==> src/rtl/pipe_reg_slice.sv <==
// Multi-stage valid/ready register slice with bubble collapsing; optional occupancy port under PIPE_REG_SLICE_OCC_EN.
// Latency DEPTH cycles with no stalls; out_valid/out_data come straight from the last stage register.
// Backpressure: out_ready ripples combinationally back to in_ready through empty or advancing stages.
module pipe_reg_slice #(
   parameter int WIDTH = 4,
   parameter int DEPTH = 2
) (
   input  logic             clk,
   input  logic             reset,
   input  logic             flush,
   input  logic             in_valid,
   output logic             in_ready,
   input  logic [WIDTH-1:0] in_data,
   output logic             out_valid,
   input  logic             out_ready,
   output logic [WIDTH-1:0] out_data
`ifdef PIPE_REG_SLICE_OCC_EN
   ,
   output logic [$clog2(DEPTH+1)-1:0] occupancy
`endif
);

   logic [DEPTH-1:0] valid_q;
   logic [WIDTH-1:0] data_q [DEPTH];

   // room[i]: stage i can take a word this cycle; room[DEPTH] is the downstream ready
   logic [DEPTH:0]   room;
   logic [DEPTH-1:0] load;
   logic [DEPTH-1:0] leave;

   always_comb begin
      logic r;
      r = out_ready;
      room = '0;
      room[DEPTH] = out_ready;
      for (int i = DEPTH - 1; i >= 0; i--) begin
         r = ~valid_q[i] | r;
         room[i] = r;
      end
   end

   assign in_ready = room[0] & ~flush & ~reset;

   always_comb begin
      load  = '0;
      leave = '0;
      load[0] = in_valid & in_ready;
      for (int i = 1; i < DEPTH; i++) begin
         load[i] = valid_q[i-1] & room[i];
      end
      for (int i = 0; i < DEPTH; i++) begin
         leave[i] = valid_q[i] & room[i+1];
      end
   end

   always_ff @(posedge clk) begin
      if (reset) begin
         valid_q <= '0;
         for (int i = 0; i < DEPTH; i++) begin
            data_q[i] <= '0;
         end
      end else begin
         for (int i = 0; i < DEPTH; i++) begin
            valid_q[i] <= ~flush & (load[i] | (valid_q[i] & ~leave[i]));
         end
         if (load[0]) begin
            data_q[0] <= in_data;
         end
         // Internal shifts are suppressed on flush so cleared stages keep their old data
         for (int i = 1; i < DEPTH; i++) begin
            if (load[i] && !flush) begin
               data_q[i] <= data_q[i-1];
            end
         end
      end
   end

   assign out_valid = valid_q[DEPTH-1];
   assign out_data  = data_q[DEPTH-1];

`ifdef PIPE_REG_SLICE_OCC_EN
   localparam int OCC_W = $clog2(DEPTH + 1);

   always_comb begin
      occupancy = '0;
      for (int i = 0; i < DEPTH; i++) begin
         occupancy = occupancy + OCC_W'(valid_q[i]);
      end
   end
`endif

endmodule

==> config.mk <==
export PLATFORM = ihp-sg13g2
export DESIGN_NAME = pipe_reg_slice
export DESIGN_NICKNAME = d
export VERILOG_FILES = /design/src/rtl/pipe_reg_slice.sv
export SDC_FILE = /design/constraint.sdc
export NUM_CORES = 1
export LEC_CHECK = 0
export BUFFER_PORTS_ARGS = -buffer_cell sg13g2_buf_2
export CAP_MARGIN = 30
export CORE_AREA = 30 30 93 96
export DETAILED_ROUTE_END_ITERATION = 10
export DIE_AREA = 0 0 123 126
export PLACE_DENSITY = 0.44
export SLEW_MARGIN = 20
export SYNTH_ARGS = -nofsm -noshare
export SYNTH_HDL_FRONTEND = slang
export SYNTH_SLANG_ARGS = --single-unit
==> constraint.sdc <==
create_clock -name clk -period 1.6 [get_ports clk]
set_clock_uncertainty 0.2 [all_clocks]
set_input_delay 0.08 -clock clk [delete_from_list [all_inputs] [get_ports clk]]
set_output_delay 0.08 -clock clk [all_outputs]
set_load 0.03 [all_outputs]
## Word level (Yosys, flattened, before mapping)

Memories as Yosys holds them, arrays and structs flattened.
Cells that the tools add are included.

| operators by class | value |
|---|---|
| mux-type cells | 10 |
| bitwise gates (word level) | 21 |
| reductions and logical operators | 2 |

Operators by type and width:

| cell | count |
|---|---|
| $and A1 B1 Y1 | 9 |
| $mux W1 | 8 |
| $mux W4 | 2 |
| $not A1 Y1 | 6 |
| $or A1 B1 Y1 | 6 |
| $logic_and A1 B1 Y1 | 1 |
| $logic_not A1 Y1 | 1 |

| word-level totals | value |
|---|---|
| bits in registers | 2 |
| memory bits (writable) | 8 |
| input port bits | 9 |
| output and inout bits | 6 |
| memories | 1 |

Memories:

| name | words | width | rd ports | clocked after Yosys merged registers in | write ports | line | source |
|---|---|---|---|---|---|---|---|
| data_q | 2 | 4 | 2 | 0 | 2 | 24 | `logic [WIDTH-1:0] data_q [DEPTH];` |

## Longest topological paths before layout

Gate-level depths: netlist (run 1).

| logic depth | value |
|---|---|
| word-level depth | 10 |
| depth in mapped cells | 3 |
| depth with buffers taken out | 3 |

## Worst setup path after synthesis (run 1)

No wires, ideal clock.

| timing | value |
|---|---|
| path type | register to register |
| start point | reg valid_q[1] |
| end point | mem data_q[0][0] |
| data arrival time | 0.724 ns |
| required time | 1.282 ns |
| path slack | 0.557 ns |
| stages on the path, launching flop included | 4 |
| period minus slack after synthesis | 1.043 ns |
| cells stage by stage | dfrbpq_1 > nor2b_2 > a21oi_2 > mux2_1 |

RTL lines:

| element | line | source |
|---|---|---|
| from (decl) | 23 | `logic [DEPTH-1:0] valid_q;` |
| from (signal, indexed assignment) | 64 | `valid_q[i] <= ~flush & (load[i] \| (valid_q[i] & ~leave[i]));` |
| to (decl) | 24 |  |

==> impl_metrics.py, run 1 <==
metrics = {
    "sta": {
        "hold_viol": 0,
        "setup_viol": 0,
        "tightest_slew_ps": 166,
        "drv_fanout": 0,
        "slew_viol_final": 0,
        "fin_crit_ps": 1580,
        "setup-tns-final_ps": 0,
        "relSlewSlack_pct": 93.4,
        "fin_crit_sh_pct": 98.5,
        "rsz0062_at_grt": "no",
        "fmax_mhz": 635,
    },
    "finish": {
        "fin_nets": 98,
        "antenna_cells": 0,
        "stdcell_area_mm2": 0.00130,
        "drive_gt1_share_pct": 21.8,
        "area_delta_synth_final_pct": 44.8,
    },
    "global_route": {
        "grt_usage_pct": 1.86,
        "gr-total-overflow": 0,
        "grt_start_max_net_pins": 9,
        "grt_pass1_vias": 488,
        "antenna_found_initial": 0,
        "grt_pass1_wl_um": 3000,
    },
    "synthesis": {
        "yosys_warnings": 1,
        "synth_seq_area_share_pct": 54.4,
        "synth_cell_types": 14,
        "netlist_instances": 52,
        "ys_ff_latch": 10,
        "synth_area_um2": 900,
        "syn_avg_cell_area_um2": 17.3,
    },
    "drt": {
        "wl_um": 1840,
        "drtIter0Drc": 11,
        "vias": 444,
        "vias_per_cell": 5.10,
        "dr.pass1.iters": 4,
        "wire_per_inst_um": 21.1,
        "ant_nets": 0,
        "drc": 0,
    },
    "worst_setup_path": {
        "r2r_setup_slack_ps": 220,
        "endpoint_kind": "register",
        "cp_data_arrival_time_ps": 1420,
        "endpoint": "data_q[0][2]$_SDFFCE_PN0P_",
        "crit_buf_inv": 4,
        "path_common_cell": "dlygate4sd3_1",
        "start_kind": "input port",
        "worstReg2RegEnd": "data_q[0][2]$_SDFFCE_PN0P_",
        "ff2ff_path_depth": 4,
        "path_cells": "dlygate4sd3_1 -> buf_2 -> nor2b_1 -> dlygate4sd3_1 -> mux2_1 -> dlygate4sd3_1",
        "crit_path_start": "in_data[2]",
        "reg2reg_from": "valid_q[1]$_SDFF_PP0_",
        "cp.required_ps": 1450,
        "cp_top_family": "buffers and inverters",
        "path_class": "in2reg",
        "slowest_stage": "dlygate4sd3_1",
        "critPathMaxStageDelay_ps": 370,
        "critPathMaxFanout": 1,
        "cp.depth": 6,
    },
    "clock_network": {
        "clk_latency_ps": 160,
        "cts_setup_buffers": 0,
        "cts_root_buf": "buf_2",
        "hold_buffers": 13,
        "cts-htree-levels": 1,
        "clk_path_buf_depth": 2,
        "cts_made_buffers": 3,
        "cts_tree": "built",
        "clk_pin_slew_ps": 60,
        "cts_sinks": 10,
        "ctsResizeCount": 0,
    },
    "job": {
        "cap_violations": 0,
    },
    "die": {
        "die_width_um": 123,
        "rows": 17,
        "die_h_um": 126,
        "core_area_mm2": 0.00401,
        "boundaryPins": 15,
        "dieArea_mm2": 0.0155,
        "taps": 0,
        "start_util_pct": 22.4,
    },
    "placed_design": {
        "port_buffers": 14,
        "dp_hpwl_um": 1380,
        "placed_area_mm2": 0.00106,
        "place_congestion": 0.486,
    },
    "pwr": {
        "p_per_area_mw_per_mm2": 375,
        "ir_drop_mv": 1.89,
        "p_leak_nw": 176,
    },
    "status": {
        "status": "finished clean",
    },
    "hold_path": {
        "hold_path_class": "in2reg",
    },
}
-- cells in the mapped netlist --
cell      number  share of area [%]
a21oi_1        7                7.1
a21oi_2        1                1.6
buf_1          5                4.0
dfrbpq_1      10                 54
inv_1          1               0.60
mux2_1         4                8.1
nand2b_1       3                3.0
nand3_1        4                4.0
nor2_1         1               0.81
nor2b_1        9                9.1
nor2b_2        1                1.4
o21ai_1        4                4.0
or2_1          1                1.0
tiehi          1               0.81
-- worst register-to-register path: stages, from the launching register on --
cell	delay [ps]
dfrbpq_1	200
nor2b_2	200
a21oi_2	150
mux2_1	140
dlygate4sd3_1	370
-- metal layers --
metal   global-route usage (%)  vias up  routed length (um)
Metal2                    4.45      198                 972
Metal3                    3.13        6                 816
Metal4                       0        0                  48
Metal1                       -      240                   -
Metal5                       0        -                   0
-- how the worst min path moves through the flow --
stage / depth (start not counted) / to / startpoint / slack [ps]
6_report: 3 / data_q[0][4]$_SDFFCE_PN0P_ / reset / 50
5_1_grt: 3 / data_q[0][4]$_SDFFCE_PN0P_ / reset / 50
4_1_cts: 3 / data_q[0][5]$_SDFFCE_PN0P_ / reset / 50
3_5_place_dp: 3 / valid_q[0]$_SDFF_PP0_ / in_valid / 60
3_3_place_gp: 3 / valid_q[0]$_SDFF_PP0_ / in_valid / 60
2_1_floorplan: 2 / valid_q[0]$_SDFF_PP0_ / in_valid / -30
-- area by class of cell --
| cell class | count | area (um2) |
|---|---|---|
| flip-flops and latches | 10 | 490 |
| inverters | 1 | 5.44 |
| clock buffers | 3 | 27.2 |
| multi-input cells | 35 | 361 |
| tie cells | 10 | 72.6 |
| repair buffers | 28 | 347 |
| fillers | 272 | 2710 |
-- where the power goes --
group / total, W / switching (W) / internal, W
Sequential: 0.000347 / 0.00000274 / 0.000344
Combinational: 0.0000526 / 0.0000179 / 0.0000347
Clock: 0.0000893 / 0.0000518 / 0.0000374
Total: 0.000489 / 0.0000724 / 0.000416
-- registers in the layout, summed over array words and instances (netlist names) --
signal and cells:
data_q 8, valid_q 2
-- logic make-up (layout without fill, tap and decap cells) --
group	after synthesis	after routing	synth area share, %
and+or+nand+nor	19	19	19.4
buffers and inverters	6	32	4.64
muxes	4	4	8.06
other	1	10	0.806
AOI/OAI and AO/OA	12	12	12.7
DFF	10	10	54.4
-- placed cells by master, fill, tap and decap left out, drive strengths merged --
master and n:
mux2 4, nor2b 10, inv 1, tiehi 10, o21ai 4, nor2 1, or2 1, nand2b 3
dlygate4sd3 13, dfrbpq 10, nand3 4, buf 18, a21oi 8
-- metrics by stage --
step | setup WS, ps | instances | power, W | hold WS [ps] | util (%)
after floorplan | 557 | 61 | 0.000374 | -25.5 | -
after global placement | 612 | 71 | 0.000387 | 57.8 | 26.5
after detailed placement | 604 | 71 | 0.000386 | 57.4 | 26.5
after CTS | 34.9 | 87 | 0.000493 | 48.1 | 32.5
after global routing | 25.1 | 87 | 0.000511 | 52.2 | 32.5
final | 24.1 | 87 | 0.000489 | 48.6 | 32.5
No activity file was read; power rests on OpenSTA's default activity.
==> run 2: changes to the inputs <==
--- a/config.mk
+++ b/config.mk
@@ -10,6 +10,7 @@
 export CORE_AREA = 30 30 93 96
 export DETAILED_ROUTE_END_ITERATION = 10
 export DIE_AREA = 0 0 123 126
+export HOLD_SLACK_MARGIN = 0.08
 export PLACE_DENSITY = 0.44
 export SLEW_MARGIN = 20
 export SYNTH_ARGS = -nofsm -noshare
==> run 2 against run 1 <==
  * Wire length grew 1.5%
  * Flip-flop and latch count stayed put
  * Register-to-register slack about the same
  * Combinational power rose by 3%
  * Fmax is essentially flat
  * Utilization increased by 0.81 points
  * Cell count grew 2.3%
  * Die area is the same
  * Critical path depth stayed put
  * Critical endpoint unchanged
  * Largest cell class unchanged
==> impl_metrics.py, run 2 (same netlist as run 1, synthesis figures left out) <==
metrics = {
    "sta": {
        "fmax_mhz": 634,
        "rsz0062_at_grt": "no",
        "hold_viol": 0,
        "slew_viol_final": 0,
        "fin_crit_sh_pct": 98.5,
        "setup_viol": 0,
        "relSlewSlack_pct": 93.4,
        "fin_crit_ps": 1580,
        "tightest_slew_ps": 166,
        "setup-tns-final_ps": 0,
        "drv_fanout": 0,
    },
    "worst_setup_path": {
        "crit_buf_inv": 4,
        "path_common_cell": "dlygate4sd3_1",
        "cp_data_arrival_time_ps": 1430,
        "path_cells": "dlygate4sd3_1 -> buf_2 -> nor2b_1 -> dlygate4sd3_1 -> mux2_1 -> dlygate4sd3_1",
        "start_kind": "input port",
        "cp.required_ps": 1450,
        "r2r_setup_slack_ps": 230,
        "critPathMaxStageDelay_ps": 370,
        "slowest_stage": "dlygate4sd3_1",
        "worstReg2RegEnd": "data_q[0][2]$_SDFFCE_PN0P_",
        "ff2ff_path_depth": 4,
        "critPathMaxFanout": 1,
        "reg2reg_from": "valid_q[1]$_SDFF_PP0_",
        "cp_top_family": "buffers and inverters",
        "path_class": "in2reg",
        "endpoint_kind": "register",
    },
    "drt": {
        "wl_um": 1860,
        "drtIter0Drc": 10,
        "drc": 0,
        "vias_per_cell": 5.06,
        "wire_per_inst_um": 20.9,
        "ant_nets": 0,
        "vias": 450,
        "dr.pass1.iters": 4,
    },
    "finish": {
        "antenna_cells": 0,
        "final_cell_mix": "buf_2 (17), dlygate4sd3_1 (15), dfrbpq_1 (10), tiehi (10), nor2b_1 (9)",
        "final_common_cell": "buf_2",
        "regMostFlops": "data_q",
        "area_delta_synth_final_pct": 48.4,
        "reg.largest.list": "data_q: 8 flops, valid_q: 2 flops",
        "drive_gt1_share_pct": 21.3,
        "stdcell_area_mm2": 0.00134,
        "largest_register_ff_count": 8,
        "fin_nets": 100,
    },
    "clock_network": {
        "cts_root_buf": "buf_2",
        "clk_pin_slew_ps": 60,
        "cts_setup_buffers": 0,
        "cts-htree-levels": 1,
        "clk_latency_ps": 160,
        "hold_buffers": 15,
        "ctsResizeCount": 0,
        "cts_sinks": 10,
        "cts_tree": "built",
        "cts_made_buffers": 3,
        "clk_path_buf_depth": 2,
    },
    "die": {
        "start_util_pct": 22.4,
        "rows": 17,
        "taps": 0,
        "dieArea_mm2": 0.0155,
        "die_h_um": 126,
        "core_area_mm2": 0.00401,
        "die_width_um": 123,
        "boundaryPins": 15,
    },
    "pwr": {
        "p_leak_nw": 174,
        "ir_drop_mv": 1.89,
        "p_per_area_mw_per_mm2": 367,
    },
    "global_route": {
        "antenna_found_initial": 0,
        "grt_usage_pct": 1.89,
        "grt_pass1_vias": 501,
        "grt_pass1_wl_um": 3060,
        "gr-total-overflow": 0,
        "grt_start_max_net_pins": 9,
    },
    "placed_design": {
        "port_buffers": 14,
        "placed_area_mm2": 0.00106,
        "place_congestion": 0.486,
        "dp_hpwl_um": 1380,
    },
    "status": {
        "status": "finished clean",
    },
    "job": {
        "cap_violations": 0,
    },
    "hold_path": {
        "hold_depth": 2,
        "whs_endpoint": "data_q[0][7]$_SDFFCE_PN0P_",
        "min_from": "data_q[0][3]$_SDFFCE_PN0P_",
        "hold_path_class": "reg2reg",
    },
}
[run 2: changes by cell type in the layout (fill, tap and decap cells not counted)]
cell	delta
dlygate4sd3_1	+2
[run 2: how the worst max path moves through the flow]
stage,start,to,cells after the start
5_1_grt,reset,data_q[0][2]$_SDFFCE_PN0P_,6
2_1_floorplan,valid_q[1]$_SDFF_PP0_,data_q[0][0]$_SDFFCE_PN0P_,3
3_5_place_dp,valid_q[1]$_SDFF_PP0_,data_q[0][3]$_SDFFCE_PN0P_,3
6_report,in_data[2],data_q[0][2]$_SDFFCE_PN0P_,6
3_3_place_gp,valid_q[1]$_SDFF_PP0_,data_q[0][3]$_SDFFCE_PN0P_,3
4_1_cts,in_data[2],data_q[0][2]$_SDFFCE_PN0P_,6
[run 2: report_power, final]
part | total [W] | internal, W | switching (W)
combinational | 0.0000543 | 0.0000362 | 0.0000181
sequential | 0.000347 | 0.000344 | 0.00000271
clock | 0.0000894 | 0.0000374 | 0.0000519
[run 2: layout make-up]
class / count / area, um2
clock buffer: 3 / 27.2
fill: 271 / 2670
inverter: 1 / 5.44
multi-input combinational: 35 / 361
sequential: 10 / 490
tie: 10 / 72.6
timing repair buffer: 30 / 379
[run 2: per-stage QoR]
step | hold slack (ps) | utilization (%) | power [W] | setup slack [ps] | instances
finish | 107 | 33.3 | 0.000491 | 23.3 | 89
global route | 142 | 33.3 | 0.000512 | 19.5 | 89
CTS | 110 | 33.3 | 0.000495 | 34.8 | 89
detailed placement | 57.4 | 26.5 | 0.000386 | 604 | 71
global placement | 57.8 | 26.5 | 0.000387 | 612 | 71
floorplan | -25.5 | - | 0.000374 | 557 | 61
[run 2: worst min-delay path, delay by kind of cell, from the launching register on]
| family | cells | cell delay [ps] |
|---|---|---|
| and+or+nand+nor | 1 | 40 |
| AOI/OAI and AO/OA | 1 | 50 |
| DFF | 1 | 190 |
[run 2: per-layer routing]
layer / wire (um) / part of all wire (%) / vias to the layer above / track usage, %
Metal1: - / - / 244 / -
Metal2: 1000 / 54 / 200 / 4.57
Metal3: 815 / 44 / 6 / 3.15
Metal4: 48 / 2.6 / 0 / 0
Metal5: 0 / 0 / - / 0
